==> src/rtl/subleq_control_card.sv <==
// ============================================================================
// subleq_control_card : SUBLEQ bus sequencer (fetch, subtract, write, branch)
// Revision 1.0
// ============================================================================
`default_nettype none

`ifndef DATAWIDTH
`define DATAWIDTH 16
`endif
`ifndef CTRLWIDTH
`define CTRLWIDTH 8
`endif
`ifndef CTRL_REG_WR
`define CTRL_REG_WR 1:0
`endif
`ifndef CTRL_REG_RD
`define CTRL_REG_RD 3:2
`endif
`ifndef CTRL_MEM_RD
`define CTRL_MEM_RD 4
`endif
`ifndef CTRL_MEM_WR
`define CTRL_MEM_WR 5
`endif
`ifndef REG_NONE
`define REG_NONE 2'd0
`endif
`ifndef REG_PC
`define REG_PC 2'd1
`endif
`ifndef REG_A
`define REG_A 2'd2
`endif
`ifndef REG_B
`define REG_B 2'd3
`endif

module subleq_control_card #(
  parameter int DATAWIDTH = `DATAWIDTH,
  parameter int CTRLWIDTH = `CTRLWIDTH
) (
  input  logic                 clk,
  input  logic                 rst,
  input  logic                 run,
  input  logic [DATAWIDTH-1:0] data_in,
  output logic [DATAWIDTH-1:0] data_out,
  output logic                 data_oe,
  input  logic [DATAWIDTH-1:0] addr,
  output logic [CTRLWIDTH-1:0] ctrl,
  output logic                 halted,
  output logic                 instr_done
);

  typedef enum logic [3:0] {
    ST_IDLE    = 4'd0,
    ST_PCA_SET = 4'd1,
    ST_LOAD_A  = 4'd2,
    ST_INC1    = 4'd3,
    ST_PCB_SET = 4'd4,
    ST_LOAD_B  = 4'd5,
    ST_INC2    = 4'd6,
    ST_RDA_SET = 4'd7,
    ST_READ_A  = 4'd8,
    ST_RDB_SET = 4'd9,
    ST_READ_B  = 4'd10,
    ST_WRITE_B = 4'd11,
    ST_PCC_SET = 4'd12,
    ST_BRANCH  = 4'd13,
    ST_HALT    = 4'd14
  } state_t;

  state_t               state_q, state_d;
  logic [DATAWIDTH-1:0] op_a_q, op_a_d;
  logic [DATAWIDTH-1:0] op_b_q, op_b_d;
  logic [DATAWIDTH-1:0] result_q, result_d;
  logic                 instr_done_q, instr_done_d;

  logic [1:0]           reg_wr;
  logic [1:0]           reg_rd;
  logic                 mem_rd;
  logic                 mem_wr;
  logic                 branch_taken;
  logic [DATAWIDTH-1:0] addr_inc;

  assign branch_taken = (result_q == '0) || result_q[DATAWIDTH-1];
  assign addr_inc     = addr + DATAWIDTH'(1);

  always_ff @(posedge clk or posedge rst) begin
    if (rst) begin
      state_q      <= ST_IDLE;
      op_a_q       <= '0;
      op_b_q       <= '0;
      result_q     <= '0;
      instr_done_q <= 1'b0;
    end else begin
      state_q      <= state_d;
      op_a_q       <= op_a_d;
      op_b_q       <= op_b_d;
      result_q     <= result_d;
      instr_done_q <= instr_done_d;
    end
  end

  always_comb begin
    state_d      = state_q;
    op_a_d       = op_a_q;
    op_b_d       = op_b_q;
    result_d     = result_q;
    instr_done_d = 1'b0;
    reg_wr       = `REG_NONE;
    reg_rd       = `REG_NONE;
    mem_rd       = 1'b0;
    mem_wr       = 1'b0;
    data_oe      = 1'b0;
    data_out     = '0;

    case (state_q)
      ST_IDLE: begin
        if (run) state_d = ST_PCA_SET;
      end
      ST_PCA_SET: begin
        reg_rd  = `REG_PC;
        state_d = ST_LOAD_A;
      end
      ST_LOAD_A: begin
        reg_rd  = `REG_PC;
        mem_rd  = 1'b1;
        reg_wr  = `REG_A;
        state_d = ST_INC1;
      end
      ST_INC1: begin
        reg_rd   = `REG_PC;
        reg_wr   = `REG_PC;
        data_oe  = 1'b1;
        data_out = addr_inc;
        state_d  = ST_PCB_SET;
      end
      ST_PCB_SET: begin
        reg_rd  = `REG_PC;
        state_d = ST_LOAD_B;
      end
      ST_LOAD_B: begin
        reg_rd  = `REG_PC;
        mem_rd  = 1'b1;
        reg_wr  = `REG_B;
        state_d = ST_INC2;
      end
      ST_INC2: begin
        reg_rd   = `REG_PC;
        reg_wr   = `REG_PC;
        data_oe  = 1'b1;
        data_out = addr_inc;
        state_d  = ST_RDA_SET;
      end
      ST_RDA_SET: begin
        reg_rd  = `REG_A;
        state_d = ST_READ_A;
      end
      ST_READ_A: begin
        reg_rd  = `REG_A;
        mem_rd  = 1'b1;
        op_a_d  = data_in;
        state_d = ST_RDB_SET;
      end
      ST_RDB_SET: begin
        reg_rd  = `REG_B;
        state_d = ST_READ_B;
      end
      ST_READ_B: begin
        reg_rd   = `REG_B;
        mem_rd   = 1'b1;
        op_b_d   = data_in;
        result_d = data_in - op_a_q;
        state_d  = ST_WRITE_B;
      end
      ST_WRITE_B: begin
        reg_rd   = `REG_B;
        mem_wr   = 1'b1;
        data_oe  = 1'b1;
        data_out = result_q;
        state_d  = ST_PCC_SET;
      end
      ST_PCC_SET: begin
        reg_rd  = `REG_PC;
        state_d = ST_BRANCH;
      end
      ST_BRANCH: begin
        // Taken loads C from memory into PC; not taken reuses the increment path.
        reg_rd       = `REG_PC;
        reg_wr       = `REG_PC;
        instr_done_d = 1'b1;
        if (branch_taken) begin
          mem_rd  = 1'b1;
          state_d = (data_in == '1) ? ST_HALT : ST_IDLE;
        end else begin
          data_oe  = 1'b1;
          data_out = addr_inc;
          state_d  = ST_IDLE;
        end
      end
      ST_HALT: begin
        state_d = ST_HALT;
      end
      default: begin
        state_d = ST_IDLE;
      end
    endcase
  end

  always_comb begin
    ctrl                = '0;
    ctrl[`CTRL_REG_WR]  = reg_wr;
    ctrl[`CTRL_REG_RD]  = reg_rd;
    ctrl[`CTRL_MEM_RD]  = mem_rd;
    ctrl[`CTRL_MEM_WR]  = mem_wr;
  end

  assign halted     = (state_q == ST_HALT);
  assign instr_done = instr_done_q;

endmodule

`default_nettype wire

==> config.mk <==
export PLATFORM = asap7
export DESIGN_NAME = subleq_control_card
export DESIGN_NICKNAME = d
export VERILOG_FILES = /design/src/rtl/subleq_control_card.sv
export SDC_FILE = /design/constraint.sdc
export NUM_CORES = 1
export LEC_CHECK = 0
export ABC_AREA = 1
export ABC_CLOCK_PERIOD_IN_PS = 250
export BUFFER_PORTS_ARGS = -buffer_cell BUFx2_ASAP7_75t_R
export CORE_UTILIZATION = 55
export CORNER = BC
export DETAILED_ROUTE_END_ITERATION = 10
export GPL_TIMING_DRIVEN = 0
export HOLD_SLACK_MARGIN = 12.0
export MAX_ROUTING_LAYER = M5
export PLACE_DENSITY = 0.9
export SLEW_MARGIN = 20
export SYNTH_ARGS = -nofsm -noshare
export SYNTH_HDL_FRONTEND = slang
export SYNTH_SLANG_ARGS = --single-unit
==> constraint.sdc <==
# times in ps, capacitances in fF
create_clock -name clk -period 250 [get_ports clk]
set_input_delay 25 -clock clk [delete_from_list [all_inputs] [get_ports clk]]
set_output_delay 25 -clock clk [all_outputs]
set_load 5 [all_outputs]
==> asap7_excerpts/config.mk <==
# Excerpt of asap7/config.mk
# The design's config.mk overrides what is set with ?=.
export DONT_USE_CELLS          = *x1p*_ASAP7* *xp*_ASAP7*
export DONT_USE_CELLS          += SDF* ICG*
export PLACE_DENSITY ?= 0.60
export MIN_ROUTING_LAYER       ?= M2
export MIN_CLK_ROUTING_LAYER   ?= M4
export MAX_ROUTING_LAYER       ?= M7
==> asap7_excerpts/tech.lef <==
# Excerpt of asap7/lef/asap7_tech_1x_201209.lef
LAYER M1
  TYPE ROUTING ;
  DIRECTION VERTICAL ;
  PITCH 0.036 ;
  WIDTH 0.018 ;
END M1
LAYER M2
  TYPE ROUTING ;
  DIRECTION HORIZONTAL ;
  WIDTH 0.018 ;
  PITCH 0.045 0.036 ;
END M2
LAYER M3
  TYPE ROUTING ;
  DIRECTION VERTICAL ;
  PITCH 0.036 ;
  WIDTH 0.018 ;
END M3
LAYER M4
  TYPE ROUTING ;
  DIRECTION HORIZONTAL ;
  PITCH 0.048 ;
  WIDTH 0.024 ;
END M4
LAYER M5
  TYPE ROUTING ;
  DIRECTION VERTICAL ;
  PITCH 0.048 ;
  WIDTH 0.024 ;
END M5
LAYER M6
  TYPE ROUTING ;
  DIRECTION HORIZONTAL ;
  PITCH 0.064 ;
  WIDTH 0.032 ;
END M6
LAYER M7
  TYPE ROUTING ;
  DIRECTION VERTICAL ;
  PITCH 0.064 ;
  WIDTH 0.032 ;
  TYPE ROUTING ;
  DIRECTION VERTICAL ;
END M7
# Excerpt of asap7/lef/asap7sc7p5t_28_R_1x_220121a.lef
SITE asap7sc7p5t
  CLASS CORE ;
  SIZE 0.054 BY 0.270 ;
END asap7sc7p5t
==> asap7_excerpts/setRC.tcl <==
# Excerpt of asap7/setRC.tcl
# kohm/um and fF/um, for estimates until the routed wires are extracted.
set_layer_rc -layer M2 -resistance 4.62311E-02 -capacitance 1.84542E-01
set_layer_rc -layer M3 -resistance 3.63251E-02 -capacitance 1.53955E-01
set_layer_rc -layer M4 -resistance 2.03083E-02 -capacitance 1.89434E-01
set_layer_rc -layer M5 -resistance 1.93005E-02 -capacitance 1.71593E-01
set_layer_rc -layer M6 -resistance 1.18619E-02 -capacitance 1.76146E-01
set_layer_rc -layer M7 -resistance 1.25311E-02 -capacitance 1.47030E-01
set_wire_rc -signal -resistance 3.23151E-02 -capacitance 1.73323E-01
set_wire_rc -clock -resistance 5.13971E-02 -capacitance 1.44549E-01
==> asap7_excerpts/cells.lib <==
/* Parts of the Liberty data used for synthesis and timing (excerpt, values as in the source).
   Cells: for some kinds of gate, the type with the most total area after synthesis of run 1. Some
   cells of the worst setup path after layout of run 1 are included. Some of that path's arcs have
   their delay table, in full. All files have the units and conditions of the first. Other cells,
   attributes and tables are omitted. */
/* asap7/lib/NLDM/asap7sc7p5t_OA_RVT_FF_nldm_211120.lib.gz */
library (asap7sc7p5t_OA_RVT_FF_nldm_211120) {
  delay_model : table_lookup;
  capacitive_load_unit (1,ff);
  leakage_power_unit : "1pW";
  time_unit : "1ps";
  voltage_unit : "1V";
  nom_temperature : 0;
  nom_voltage : 0.77;
  operating_conditions (PVT_0P77V_0C) {
    process : 1;
    temperature : 0;
    voltage : 0.77;
  }
  lu_table_template (delay_template_7x7_x1) {
    variable_1 : input_net_transition;
    variable_2 : total_output_net_capacitance;
  }
  cell (OA21x2_ASAP7_75t_R) {
    area : 0.10206;
    pin (Y) {
      direction : output;
      function : "(A1 * B) + (A2 * B)";
      timing () {
        related_pin : "A2";
        timing_sense : positive_unate;
        timing_type : combinational;
        cell_rise (delay_template_7x7_x1) {
          index_1 ("5, 10, 20, 40, 80, 160, 320");
          index_2 ("1.44, 2.88, 5.76, 11.52, 23.04, 46.08, 92.16");
          values ( \
            "15.2143, 17.7537, 22.1247, 30.0631, 45.4002, 75.8248, 136.576", \
            "16.5926, 19.1316, 23.4977, 31.4478, 46.7988, 77.2226, 137.975", \
            "19.3188, 21.8512, 26.2193, 34.1652, 49.5141, 79.9477, 140.704", \
            "23.0486, 25.6471, 30.0836, 38.1596, 53.4996, 83.9296, 144.691", \
            "27.9889, 30.6304, 35.08, 43.1209, 58.5988, 89.0958, 149.844", \
            "34.1235, 36.9987, 41.5767, 49.6588, 64.9275, 95.4723, 156.282", \
            "41.4966, 44.7201, 49.645, 57.9895, 73.3779, 103.632, 164.604" \
          );
        }
      }
    }
    pin (A1) {
      direction : input;
      capacitance : 0.618357;
    }
    pin (A2) {
      direction : input;
      capacitance : 0.64849;
    }
    pin (B) {
      direction : input;
      capacitance : 0.636321;
    }
  }
}
/* asap7/lib/NLDM/asap7sc7p5t_SIMPLE_RVT_FF_nldm_211120.lib.gz */
library (asap7sc7p5t_SIMPLE_RVT_FF_nldm_250407) {
  lu_table_template (delay_template_7x7) {
    variable_1 : input_net_transition;
    variable_2 : total_output_net_capacitance;
  }
  cell (NAND2x1_ASAP7_75t_R) {
    area : 0.08748;
    cell_leakage_power : 73.0228;
    leakage_power () {
      value : 73.0228;
    }
    pin (Y) {
      direction : output;
      function : "(!A) + (!B)";
    }
    pin (A) {
      direction : input;
      capacitance : 1.07898;
    }
    pin (B) {
      direction : input;
      capacitance : 1.08055;
    }
  }
  cell (NOR2x1_ASAP7_75t_R) {
    area : 0.08748;
    cell_leakage_power : 45.8729;
    leakage_power () {
      value : 45.8729;
    }
    pin (Y) {
      direction : output;
      function : "(!A * !B)";
      timing () {
        related_pin : "A";
        timing_sense : negative_unate;
        timing_type : combinational;
        cell_fall (delay_template_7x7) {
          index_1 ("5, 10, 20, 40, 80, 160, 320");
          index_2 ("0.72, 1.44, 2.88, 5.76, 11.52, 23.04, 46.08");
          values ( \
            "6.96654, 8.75091, 12.1944, 18.948, 32.341, 59.0431, 112.399", \
            "8.47459, 10.2766, 13.7406, 20.5226, 33.9263, 60.629, 113.963", \
            "10.7685, 13.0528, 16.8839, 23.7075, 37.1277, 63.8568, 117.242", \
            "13.8616, 16.8677, 21.8466, 29.9675, 43.6113, 70.3589, 123.718", \
            "18.0619, 21.9238, 28.4973, 39.1519, 55.9191, 83.3349, 136.721", \
            "23.8376, 28.8276, 37.3514, 51.4132, 73.4674, 107.691, 162.808", \
            "31.9482, 38.4618, 49.5851, 67.7862, 96.8577, 141.957, 211.3" \
          );
        }
      }
    }
    pin (A) {
      direction : input;
      capacitance : 1.08944;
    }
    pin (B) {
      direction : input;
      capacitance : 1.10419;
    }
  }
  cell (XOR2x2_ASAP7_75t_R) {
    area : 0.16038;
    cell_leakage_power : 157.72;
    leakage_power () {
      value : 157.72;
    }
    pin (Y) {
      direction : output;
      function : "(A * !B) + (!A * B)";
    }
    pin (A) {
      direction : input;
      capacitance : 0.995826;
    }
    pin (B) {
      direction : input;
      capacitance : 1.08174;
    }
  }
}
/* asap7/lib/NLDM/asap7sc7p5t_SEQ_RVT_FF_nldm_220123.lib */
library (asap7sc7p5t_SEQ_RVT_FF_nldm_220123) {
  cell (DFFASRHQNx1_ASAP7_75t_R) {
    area : 0.37908;
    leakage_power () {
      value : 190.671;
    }
    pin (QN) {
      direction : output;
      function : "IQN";
    }
    pin (CLK) {
      direction : input;
      capacitance : 0.503152;
    }
    pin (D) {
      direction : input;
      capacitance : 0.623429;
    }
    pin (RESETN) {
      direction : input;
      capacitance : 0.802909;
    }
    pin (SETN) {
      direction : input;
      capacitance : 1.16446;
    }
    ff (IQN,IQNN) {
      clear : "!SETN";
      clocked_on : "CLK";
      next_state : "!D";
      preset : "!RESETN";
    }
  }
}
### Cells and area after synthesis of run 1, for the excerpt's cell types

Instances and area:

| cell | count | area of all instances (µm²) |
|---|---|---|
| DFFASRHQNx1 | 37 | 14.026 |
| NAND2x1 | 68 | 5.949 |
| NOR2x1 | 44 | 3.849 |
| XOR2x2 | 22 | 3.528 |
| OA21x2 | 20 | 2.041 |
| types not in the excerpt (35) | 255 | 26.550 |
| total | 446 | 55.943 |

### Cell delays on the worst setup path of the routed design of run 1

Loads are pin plus wire capacitance. Wire resistance can move a delay away from a plain table lookup.

| launch | value |
|---|---|
| path kind | reg2out |
| launch clock arrival | 38.7 ps |

Arc by arc:

| cell | pins | edges | input wire delay (ps) | slew at the input (ps) | output load (fF) | arc delay (ps) | arrival at the output (ps) |
|---|---|---|---|---|---|---|---|
| DFFASRHQNx1 | CLK to QN | rise to rise | 0.0 | 26.2 | 2.49 | 50.1 | 88.8 |
| BUFx3 | A to Y | rise to rise | 0.1 | 25.2 | 6.40 | 21.7 | 110.7 |
| NOR2x1 | A to Y | rise to fall | 0.6 | 16.7 | 2.56 | 15.0 | 126.2 |
| INVx1 | A to Y | fall to rise | 0.1 | 18.6 | 1.62 | 11.6 | 138.0 |
| OA21x2 | A2 to Y | rise to rise | 0.2 | 14.6 | 2.50 | 19.6 | 157.8 |
| OAI21x1 | B to Y | rise to fall | 0.3 | 11.9 | 4.97 | 16.9 | 175.0 |
| INVx4 | A to Y | fall to rise | 0.6 | 28.1 | 5.74 | 12.6 | 188.3 |
| BUFx6f | A to Y | rise to rise | 0.4 | 15.8 | 6.45 | 16.1 | 204.7 |
| OAI22x1 | A1 to Y | rise to fall | 0.4 | 10.2 | 0.85 | 9.1 | 214.2 |
| BUFx3 | A to Y | fall to fall | 0.1 | 13.4 | 5.12 | 18.3 | 232.6 |

| end of the path | value |
|---|---|
| arrival | 233.1 ps |
| data required time | 225.0 ps |
| setup slack | -8.1 ps |

==> results.ini, run 1 <==
[timing]
slew_headroom_pct = 27.8
worst_pin_slew_ps = 231
period_share_pct = 103
finalSetupViolCount = 17
fin_crit_ps = 258
finalHoldViolCount = 0
slew_violations = 0
rsz0062_at_grt = true
clock_skew_ps = 3.50
max_freq_mhz = 3870
setup_ws_ps = -8.08

[cts]
clock-root-buffer = BUFx2
cts_tree = built
htreeDepth = 2
cts_made_buffers = 5
cts_sinks = 37
clock_latency_ps = 40
clock_path_buffers = 2
clkTransAtPathRegs_ps = 27

[floorplanning]
rows = 37
pin_count = 62
fp.coreArea_sq_um = 100
die_w_um = 12.1
die_h_um = 12.1
design.die.area_sq_um = 146
initial_core_util_pct = 55.8

[detailed_routing]
drt_iter0_drc = 98
routed_wl_um = 1080
drc_errors = 0
wire_per_inst_um = 1.67
num_vias = 4020
ant_nets = 0
dr.pass1.iters = 3
viasPerCell = 6.24

[placed_design]
dp.cells = 606
pre_cts_ws_ps = 13.1
gp_congestion = 0.550
detailed_place_hpwl_um = 857
place_area_sq_um = 63.3
io_buffer_count = 49

[power]
power.total_mw = 2.37
power.internal_mw = 1.25
p_leak_nw = 39.9
ir_drop_mv = 13.7
power_density_mw_per_mm2 = 35200
p_sw_share_pct = 47.4
combPwrFrac_pct = 74.0
seq_power_share_pct = 20.6
clockPowerShare_pct = 5.5
switchingPower_mw = 1.12

[outcome]
violations = negative setup slack
status = complete, but fails checks

[synthesis]
yosysSeqAreaShare_pct = 25.1
synth-simple-area-share_pct = 28.5
synth_commonest_cells = NAND2x1, NOR2x1, INVx1
yosys.area.top_type = DFFASRHQNx1
ys.flop_type = DFFASRHQNx1
netlist_area_sq_um = 55.9
synth_top_area_share_pct = 25.1
ys_top_cells_by_area = DFFASRHQNx1, NAND2x1, NOR2x1
ys_warn_count = 1
synth_xor_area_share_pct = 13.0
syn_inst = 446
yosysUniqueCellTypes = 40
synth_comb_area_leader = simple AND/OR/NAND/NOR gates
postSynthAreaPerCell_sq_um = 0.125
synth_fa_ha_area_share_pct = 0.365
synthArstFlopShare_pct = 100
ys_ff_latch = 37
synth-compound-area-share_pct = 23.5
synth_most_common_cell = NAND2x1

[finish]
post-route-cell-area_sq_um = 67.3
layout-drive-gt1-share_pct = 40.4
insertedDiodeCount = 0
fin_cells = 644
nets = 605
final_util_pct = 67.1
area_delta_synth_final_pct = 20.4

[grt]
grt_pass1_vias = 4010
m4_usage_pct = 1.73
grt_use_m2_pct = 19.8
gr-usage-all-layers_pct = 11.7
grt_start_max_net_pins = 38
grt-busiest-layer = M3
overflow = 0
gr-usage-m3_pct = 20.1
grt_pass1_wl_um = 1780

[setup_path]
slowest_delay_ps = 50
cp.required_ps = 225
crit_slowest_cell = DFFASRHQNx1
worstSetupPathType = register to output port
path_max_fanout = 5
path_common_cell = BUFx3
arrival_ps = 233
end_kind = output port
cp_cell_sequence = BUFx3, NOR2x1, INVx1, OA21x2, OAI21x1, INVx4, BUFx6f, OAI22x1, BUFx3
critPathLaunchType = register

[min_path]
min_path_type = input pin to register

[run]
max_cap_viol_count = 0

area by class of cell:
cell class,count,area (sq um)
Buffer,33,3.21
Clock buffer,6,0.539
Clock inverter,2,0.160
Fill cell,514,33.0
Inverter,45,2.13
Multi-Input combinational cell,328,36.8
Sequential cell,37,14.0
Tap cell,74,2.16
Tie cell,39,1.71
Timing Repair Buffer,80,6.56
flip-flops by register name, indices dropped and copies added (netlist names):
signal and count:
result_q 16, instr_done 1, state_q 4, op_a_q 16
metal layers:
layer  routed length (um)  part of all wire [%]  vias to the layer above
M5                     19                   1.8                        0
M2                    415                    39                     2192
M7                      0                     0                        -
M3                    569                    53                      178
M1                      -                     -                     1625
M4                     69                   6.4                       25
M6                      0                     0                        0
worst max-delay path, delay by kind of cell (launching register included):
kind / cells / cell delay (ps)
flops: 1 / 50
compound gates: 3 / 46
simple gates: 1 / 15
buf+inv: 5 / 80
power groups by stage:
stage          clock network [mW]  registers (mW)  logic (mW)
4_1_cts                     0.132           0.487        1.72
5_1_grt                     0.139           0.495        1.82
3_5_place_dp                    0           0.499        1.62
3_3_place_gp                    0           0.495        1.60
2_1_floorplan                   0           0.485        1.44
6_report                    0.130           0.487        1.75
through the flow:
stage          hold WS [ps]  TNS, ps
4_1_cts                12.3    -67.9
3_5_place_dp           44.3        0
2_1_floorplan          29.9        0
3_3_place_gp           43.1        0
5_1_grt                12.0     -230
6_report               13.7    -99.6
path summary, 6_finish.rpt:
kind | startpoint | end | slack, ps | depth (start not counted)
setup reg to reg | op_a_q[1]$_DFFE_PP0P_ | result_q[8]$_DFFE_PP0P_ | 28 | 8
hold / removal | data_in[10] | op_a_q[10]$_DFFE_PP0P_ | 14 | 3
max in group asynchronous | rst | result_q[6]$_DFFE_PP0P_ | 172 | 2
hold reg to reg | result_q[2]$_DFFE_PP0P_ | result_q[2]$_DFFE_PP0P_ | 45 | 1
min in group asynchronous | rst | op_a_q[13]$_DFFE_PP0P_ | 40 | 2
setup / recovery | state_q[2]$_DFFE_PP0P_ | data_out[7] | -8 | 9
cell families (layout without fill, tap and decap cells):
group                      after synthesis  after routing
and+or+nand+nor                        165            165
AOI/OAI and AO/OA                      117            117
buffers and inverters                   79            166
xor gates and xnor gates                45             45
DFF                                     37             37
other                                    2             39
adders and majority gates                1              1
placed cells by master, fill, tap and decap left out, drive strengths merged:
master | Yosys | final
AND2 | 15 | 15
AND3 | 6 | 6
AND4 | 10 | 10
AO21 | 25 | 25
AO22 | 1 | 1
AO221 | 1 | 1
AOI21 | 26 | 26
AOI211 | 1 | 1
AOI22 | 1 | 1
BUF | 34 | 119
DFFASRHQN | 37 | 37
FA | 1 | 1
INV | 45 | 47
NAND2 | 73 | 73
NAND3 | 1 | 1
NOR2 | 52 | 52
NOR3 | 4 | 4
OA21 | 20 | 20
OA211 | 2 | 2
OAI21 | 27 | 27
OAI22 | 13 | 13
OR2 | 3 | 3
OR5 | 1 | 1
TIEHI | 1 | 37
TIELO | 1 | 2
XNOR2 | 20 | 20
XOR2 | 25 | 25
what timing repair did:
item / 4_1_cts / 5_1_grt
endpoints found under the hold margin: 15 / 3
endpoints found under the setup margin: 18 / 18
cloned: 0 / 1
hold buffers: 16 / 3
setup buffers: 8 / 3
pin swaps: 3 / 8
resized for setup: 26 / 10
(Power assumes the default switching activity.)
==> run 2, diff against run 1 <==
==> constraint.sdc (replaced) <==
# times in ps, capacitances in fF
create_clock -name clk -period 250 [get_ports clk]
set_input_delay 50 -clock clk [delete_from_list [all_inputs] [get_ports clk]]
set_output_delay 50 -clock clk [all_outputs]
set_load 5 [all_outputs]
==> results.ini, run 2 (synthesis gave the netlist of run 1 again) <==
[outcome]
status = complete, but fails checks  ; unchanged
violations = negative setup slack  ; unchanged

[power]
clockPowerShare_pct = 5.5  ; about the same
switchingPower_mw = 1.12  ; about the same
power.internal_mw = 1.25  ; about the same
combPwrFrac_pct = 73.9  ; was 74.0%
p_leak_nw = 39.3  ; was 39.9 nW
ir_drop_mv = 13.4  ; was 13.7 mV
p_sw_share_pct = 47.2  ; was 47.4%
power_density_mw_per_mm2 = 35900  ; was 35200 mW/mm^2
seq_power_share_pct = 20.5  ; was 20.6%

[cts]
clkTransAtPathRegs_ps = 28  ; was 27 ps
cts_made_buffers = 5  ; unchanged
clock-root-buffer = BUFx2  ; unchanged
htreeDepth = 2  ; unchanged
cts_tree = built  ; unchanged
clock_path_buffers = 2  ; unchanged
cts_sinks = 37  ; unchanged
clock_latency_ps = 40  ; about the same
cts_hold_buf = 0  ; was 16

[detailed_routing]
drc_errors = 0  ; unchanged
wire_per_inst_um = 1.70  ; was 1.67 um
drt_iter0_drc = 69  ; was 98
wl_m2_um = 423  ; was 415 um
ant_nets = 0  ; unchanged
dr.pass1.iters = 2  ; was 3
num_vias = 3954  ; was 4020
routed-wl-m4_um = 63  ; was 69 um
viasPerCell = 6.33  ; was 6.24
wl_m3_um = 551  ; was 569 um
routed_wl_um = 1060  ; was 1080 um

[setup_path]
critPathLaunchType = register  ; unchanged
worstSetupPathType = register to output port  ; unchanged
crit_slowest_cell = DFFASRHQNx1  ; unchanged
arrival_ps = 232  ; was 233 ps
slowest_delay_ps = 46  ; was 50 ps
r2r_cells = 8  ; unchanged
cp.required_ps = 200  ; was 225 ps
path_max_fanout = 7  ; was 5
path_common_cell = BUFx6f  ; was BUFx3
r2r_end = result_q[8]$_DFFE_PP0P_  ; unchanged
cp_cell_sequence = BUFx6f, NOR2x2, AND2x4, NAND2x1, OA21x2, OAI21x1, INVx4, BUFx6f, OAI22x1, BUFx3  ; was BUFx3, NOR2x1, INVx1, OA21x2, OAI21x1, INVx4, BUFx6f, OAI22x1, BUFx3
r2r_slack_ps = 28  ; about the same
cpLargestDelayFamily = buffers and inverters  ; unchanged
end_kind = output port  ; unchanged
worstPathBufferInverterCount = 4  ; was 5
r2r-start = op_a_q[1]$_DFFE_PP0P_  ; unchanged

[placed_design]
io_buffer_count = 49  ; unchanged
gp_congestion = 0.550  ; unchanged
detailed_place_hpwl_um = 857  ; unchanged
pre_cts_ws_ps = -16.1  ; was 13.1 ps

[timing]
clock_skew_ps = 3.94  ; was 3.50 ps
max_freq_mhz = 3550  ; was 3870 MHz
setup_ws_ps = -31.7  ; was -8.08 ps
setup_tns_ps = -523  ; was -99.6 ps
finalHoldViolCount = 0  ; unchanged
finalSetupViolCount = 19  ; was 17
slew_headroom_pct = 27.5  ; was 27.8%
slew_violations = 0  ; unchanged
worst_pin_slew_ps = 232  ; was 231 ps
period_share_pct = 113  ; was 103%
rsz0062_at_grt = true  ; unchanged
fin_crit_ps = 282  ; was 258 ps

[grt]
overflow = 0  ; unchanged
grt_pass1_wl_um = 1770  ; was 1780 um
gr-usage-all-layers_pct = 11.6  ; was 11.7%
grt_pass1_vias = 3922  ; was 4010
grt_start_max_net_pins = 38  ; unchanged

[min_path]
hold-path-endpoint = op_a_q[11]$_DFFE_PP0P_  ; was op_a_q[10]$_DFFE_PP0P_
min_from = data_in[11]  ; was data_in[10]
min_path_type = input pin to register  ; unchanged
min_delay_path_depth = 2  ; was 3

[floorplanning]
rows = 37  ; unchanged
design.die.area_sq_um = 146  ; unchanged
die_h_um = 12.1  ; unchanged
die_w_um = 12.1  ; unchanged
pin_count = 62  ; unchanged
fp.coreArea_sq_um = 100  ; unchanged
initial_core_util_pct = 55.8  ; unchanged

[finish]
seqCellArea_sq_um = 14.0  ; unchanged
fillers = 504  ; was 514
multi_input_area_sq_um = 36.8  ; about the same
final_common_cell = NAND2x1  ; unchanged
reg_top3 = op_a_q: 16 flops, result_q: 16 flops, state_q: 4 flops  ; unchanged
final_cell_mix = NAND2x1, BUFx3, NOR2x1  ; was NAND2x1, BUFx2, BUFx3
insertedDiodeCount = 0  ; unchanged
area_delta_synth_final_pct = 18.1  ; was 20.4%
layout-drive-gt1-share_pct = 37.7  ; was 40.4%
nets = 586  ; was 605

[run]
max_cap_viol_count = 0  ; unchanged

run 2: changes by cell type in the layout (fill, tap and decap cells not counted), sizes merged:
| cell | change |
|---|---|
| BUF | -19 |
run 2: layout make-up:
class / instances / share of cell area (%)
buffer: 32 / 4.72
clock buffer: 6 / 0.816
clock inverter: 2 / 0.243
inverter: 45 / 3.18
multi-input combinational: 328 / 55.7
sequential: 37 / 21.2
tap: 74 / 3.26
tie: 39 / 2.58
timing repair buffer: 62 / 8.32
run 2: power by group through the flow:
stage	clock network [mW]	registers, mW	logic [mW]
finish	0.131	0.488	1.76
global route	0.139	0.495	1.82
CTS	0.132	0.487	1.72
detailed placement	0	0.499	1.62
global placement	0	0.495	1.60
floorplan	0	0.485	1.44
run 2: repair_timing:
action	4_1_cts	5_1_grt
pin swaps	6	4
setup buffers	9	3
gates cloned	0	1
resized for setup	33	11
endpoints found under the setup margin	22	22
run 2: worst max-delay path by stage:
stage / startpoint / to / slack (ps) / depth (start not counted)
after CTS: state_q[1]$_DFFE_PP0P_ / data_out[4] / -30 / 9
final: state_q[0]$_DFFE_PP0P_ / data_out[7] / -32 / 10
after global routing: state_q[1]$_DFFE_PP0P_ / data_out[7] / -40 / 9
after floorplan: state_q[1]$_DFFE_PP0P_ / data_out[0] / 13 / 8
after detailed placement: addr[0] / data_out[13] / -16 / 9
after global placement: addr[0] / data_out[13] / -12 / 9
run 2: per-stage QoR:
step                      std cells  utilization (%)  instance area [sq um]  hold WS (ps)  total power, mW
after CTS                       622             65.4                   65.6          24.5             2.34
after global placement          606             63.1                   63.3          43.1             2.10
after floorplan                 483                -                   57.6          41.1             1.93
final                           625             65.9                   66.1          24.8             2.37
after detailed placement        606             63.1                   63.3          44.3             2.12
after global routing            625             65.9                   66.1          22.9             2.46
run 2: layer usage:
layer,global-route usage [%],part of all wire (%),up-vias
M7,-,0,-
M6,-,0,0
M5,1.62,2.3,0
M4,1.54,5.9,27
M3,19.6,52,180
M2,20.2,40,2160
M1,-,-,1587
==> run 3, diff against run 2 <==
BUFFER_PORTS_ARGS = -buffer_cell BUFx4_ASAP7_75t_R   (was -buffer_cell BUFx2_ASAP7_75t_R)
REMOVE_ABC_BUFFERS = 1   (was default)
==> results.ini, run 3 (synthesis gave the netlist of run 1 again) <==
[setup_path]
slowest_delay_ps = 49  ; was 46 ps
end_kind = output port  ; unchanged
path_max_fanout = 6  ; was 7
cp.required_ps = 200  ; about the same
arrival_ps = 242  ; was 232 ps
r2r-start = state_q[1]$_DFFE_PP0P_  ; was op_a_q[1]$_DFFE_PP0P_
r2r_slack_ps = 21  ; was 28 ps
cp_cell_sequence = BUFx3, NOR2x2, AND2x4, NAND2x1, OA21x2, OAI21x1, INVx2, OAI22x1, BUFx6f  ; was BUFx6f, NOR2x2, AND2x4, NAND2x1, OA21x2, OAI21x1, INVx4, BUFx6f, OAI22x1, BUFx3
worstSetupPathType = register to output port  ; unchanged
worstPathBufferInverterCount = 3  ; was 4
r2r_end = result_q[2]$_DFFE_PP0P_  ; was result_q[8]$_DFFE_PP0P_
crit_slowest_cell = DFFASRHQNx1  ; unchanged
cpLargestDelayFamily = buffers and inverters  ; unchanged
critPathLaunchType = register  ; unchanged
r2r_cells = 10  ; was 8

[finish]
layout-drive-gt1-share_pct = 36.4  ; was 37.7%
reg_top3 = op_a_q: 16 flops, result_q: 16 flops, state_q: 4 flops  ; unchanged
final_util_pct = 66.5  ; was 65.9%
area_delta_synth_final_pct = 19.2  ; was 18.1%
nets = 571  ; was 586
final_common_cell = NAND2x1  ; unchanged
insertedDiodeCount = 0  ; unchanged
final_cell_mix = NAND2x1, NOR2x1, BUFx4  ; was NAND2x1, BUFx3, NOR2x1

[placed_design]
detailed_place_hpwl_um = 811  ; was 857 um
io_buffer_count = 59  ; was 49
gp_congestion = 0.539  ; was 0.550

[timing]
max_freq_mhz = 3430  ; was 3550 MHz
period_share_pct = 117  ; was 113%
fin_crit_ps = 292  ; was 282 ps
finalHoldViolCount = 0  ; unchanged
slew_violations = 0  ; unchanged
slew_headroom_pct = 26.4  ; was 27.5%
rsz0062_at_grt = true  ; unchanged
worst_pin_slew_ps = 236  ; was 232 ps
setup_ws_ps = -41.7  ; was -31.7 ps
finalSetupViolCount = 20  ; was 19
clock_skew_ps = 4.00  ; was 3.94 ps

[detailed_routing]
drc_errors = 0  ; unchanged
wire_per_inst_um = 1.75  ; was 1.70 um
drt_iter0_drc = 73  ; was 69
num_vias = 3952  ; was 3954
routed_wl_um = 1070  ; was 1060 um
ant_nets = 0  ; unchanged
dr.pass1.iters = 3  ; was 2
viasPerCell = 6.48  ; was 6.33

[run]
max_cap_viol_count = 0  ; unchanged

[min_path]
min_from = data_in[15]  ; was data_in[11]
min_path_type = input pin to register  ; unchanged
hold-path-endpoint = op_a_q[15]$_DFFE_PP0P_  ; was op_a_q[11]$_DFFE_PP0P_
min_delay_path_depth = 2  ; unchanged

[power]
clockPowerShare_pct = 6.8  ; was 5.5%
p_leak_nw = 40.1  ; was 39.3 nW
switchingPower_mw = 1.13  ; was 1.12 mW
combPwrFrac_pct = 70.8  ; was 73.9%
p_sw_share_pct = 46.7  ; was 47.2%
power.total_mw = 2.42  ; was 2.37 mW
power.internal_mw = 1.29  ; was 1.25 mW
seq_power_share_pct = 22.5  ; was 20.5%
power_density_mw_per_mm2 = 36300  ; was 35900 mW/mm^2
ir_drop_mv = 15.0  ; was 13.4 mV

[cts]
htreeDepth = 2  ; unchanged
cts_tree = built  ; unchanged
cts_made_buffers = 5  ; unchanged
clock_latency_ps = 40  ; about the same
cts_hold_buf = 0  ; unchanged
clkTransAtPathRegs_ps = 27  ; was 28 ps
clock-root-buffer = BUFx2  ; unchanged
clock_path_buffers = 2  ; unchanged
cts_sinks = 37  ; unchanged

[grt]
grt_pass1_vias = 3866  ; was 3922
grt_pass1_wl_um = 1770  ; about the same
grt_start_max_net_pins = 38  ; unchanged
gr-usage-all-layers_pct = 11.6  ; about the same
overflow = 0  ; unchanged

[outcome]
status = complete, but fails checks  ; unchanged
violations = negative setup slack  ; unchanged

[floorplanning]
die_h_um = 12.1  ; unchanged
rows = 37  ; unchanged
design.die.area_sq_um = 146  ; unchanged
die_w_um = 12.1  ; unchanged
initial_core_util_pct = 55.8  ; unchanged
pin_count = 62  ; unchanged
fp.coreArea_sq_um = 100  ; unchanged

[run 3: cell types whose count changed in the layout (fill, tap and decap cells not counted), moves of 2 or more]
cell | previous run | this run
NOR2x1 | 42 | 40
BUFx3 | 47 | 16
NOR2x2 | 10 | 12
BUFx6f | 11 | 23
BUFx4 | 0 | 38
BUFx2 | 38 | 6
BUFx12 | 0 | 2
INVx3 | 1 | 3
[run 3: area by class of cell]
class	count	area, sq um
Tap cell	74	2.16
Multi-Input combinational cell	328	36.9
Fill cell	495	33.6
Timing Repair Buffer	78	8.75
Clock buffer	8	0.904
Timing Repair inverter	1	0.0583
Inverter	45	2.16
Sequential cell	37	14.0
Tie cell	39	1.71
[run 3: worst max-delay path by stage]
stage	start	cells after the start	slack (ps)	endpoint
global route	state_q[0]$_DFFE_PP0P_	9	-50	data_out[2]
detailed placement	state_q[0]$_DFFE_PP0P_	8	-37	data_out[6]
finish	state_q[0]$_DFFE_PP0P_	9	-42	data_out[2]
global placement	state_q[0]$_DFFE_PP0P_	8	-33	data_out[0]
floorplan	state_q[0]$_DFFE_PP0P_	7	-2	data_out[0]
CTS	state_q[0]$_DFFE_PP0P_	9	-37	data_out[2]
[run 3: power by group through the flow]
| stage | Sequential [mW] | Combinational (mW) | Clock [mW] |
|---|---|---|---|
| global route | 0.554 | 1.77 | 0.172 |
| detailed placement | 0.568 | 1.50 | 0 |
| CTS | 0.541 | 1.65 | 0.165 |
| finish | 0.543 | 1.71 | 0.164 |
| global placement | 0.564 | 1.48 | 0 |
| floorplan | 0.549 | 1.27 | 0 |
[run 3: repair_timing]
action	CTS	global route
pin swaps	14	8
gates resized for setup	45	13
gates cloned	1	0
setup buffers	13	6
setup endpoints to repair	39	34
[run 3: layer usage]
layer / wire length [um] / global-route usage [%] / vias to the layer above
M6: 0 / - / 0
M3: 558 / 19.0 / 209
M5: 23 / 1.90 / 0
M2: 408 / 20.6 / 2158
M4: 76 / 1.73 / 27
M7: 0 / - / -
M1: - / - / 1558
[run 3: through the flow]
step / TNS [ps] / setup WS [ps] / hold slack, ps / std cells / area [sq um]
final: -652 / -41.7 / 29.5 / 610 / 66.7
after global routing: -795 / -49.6 / 27.1 / 610 / 66.7
after CTS: -558 / -37.4 / 28.6 / 604 / 65.8
after detailed placement: -819 / -36.6 / 43.8 / 582 / 62.6
after global placement: -743 / -32.8 / 43.3 / 582 / 62.6
after floorplan: -25.4 / -2.33 / 41.1 / 449 / 54.4
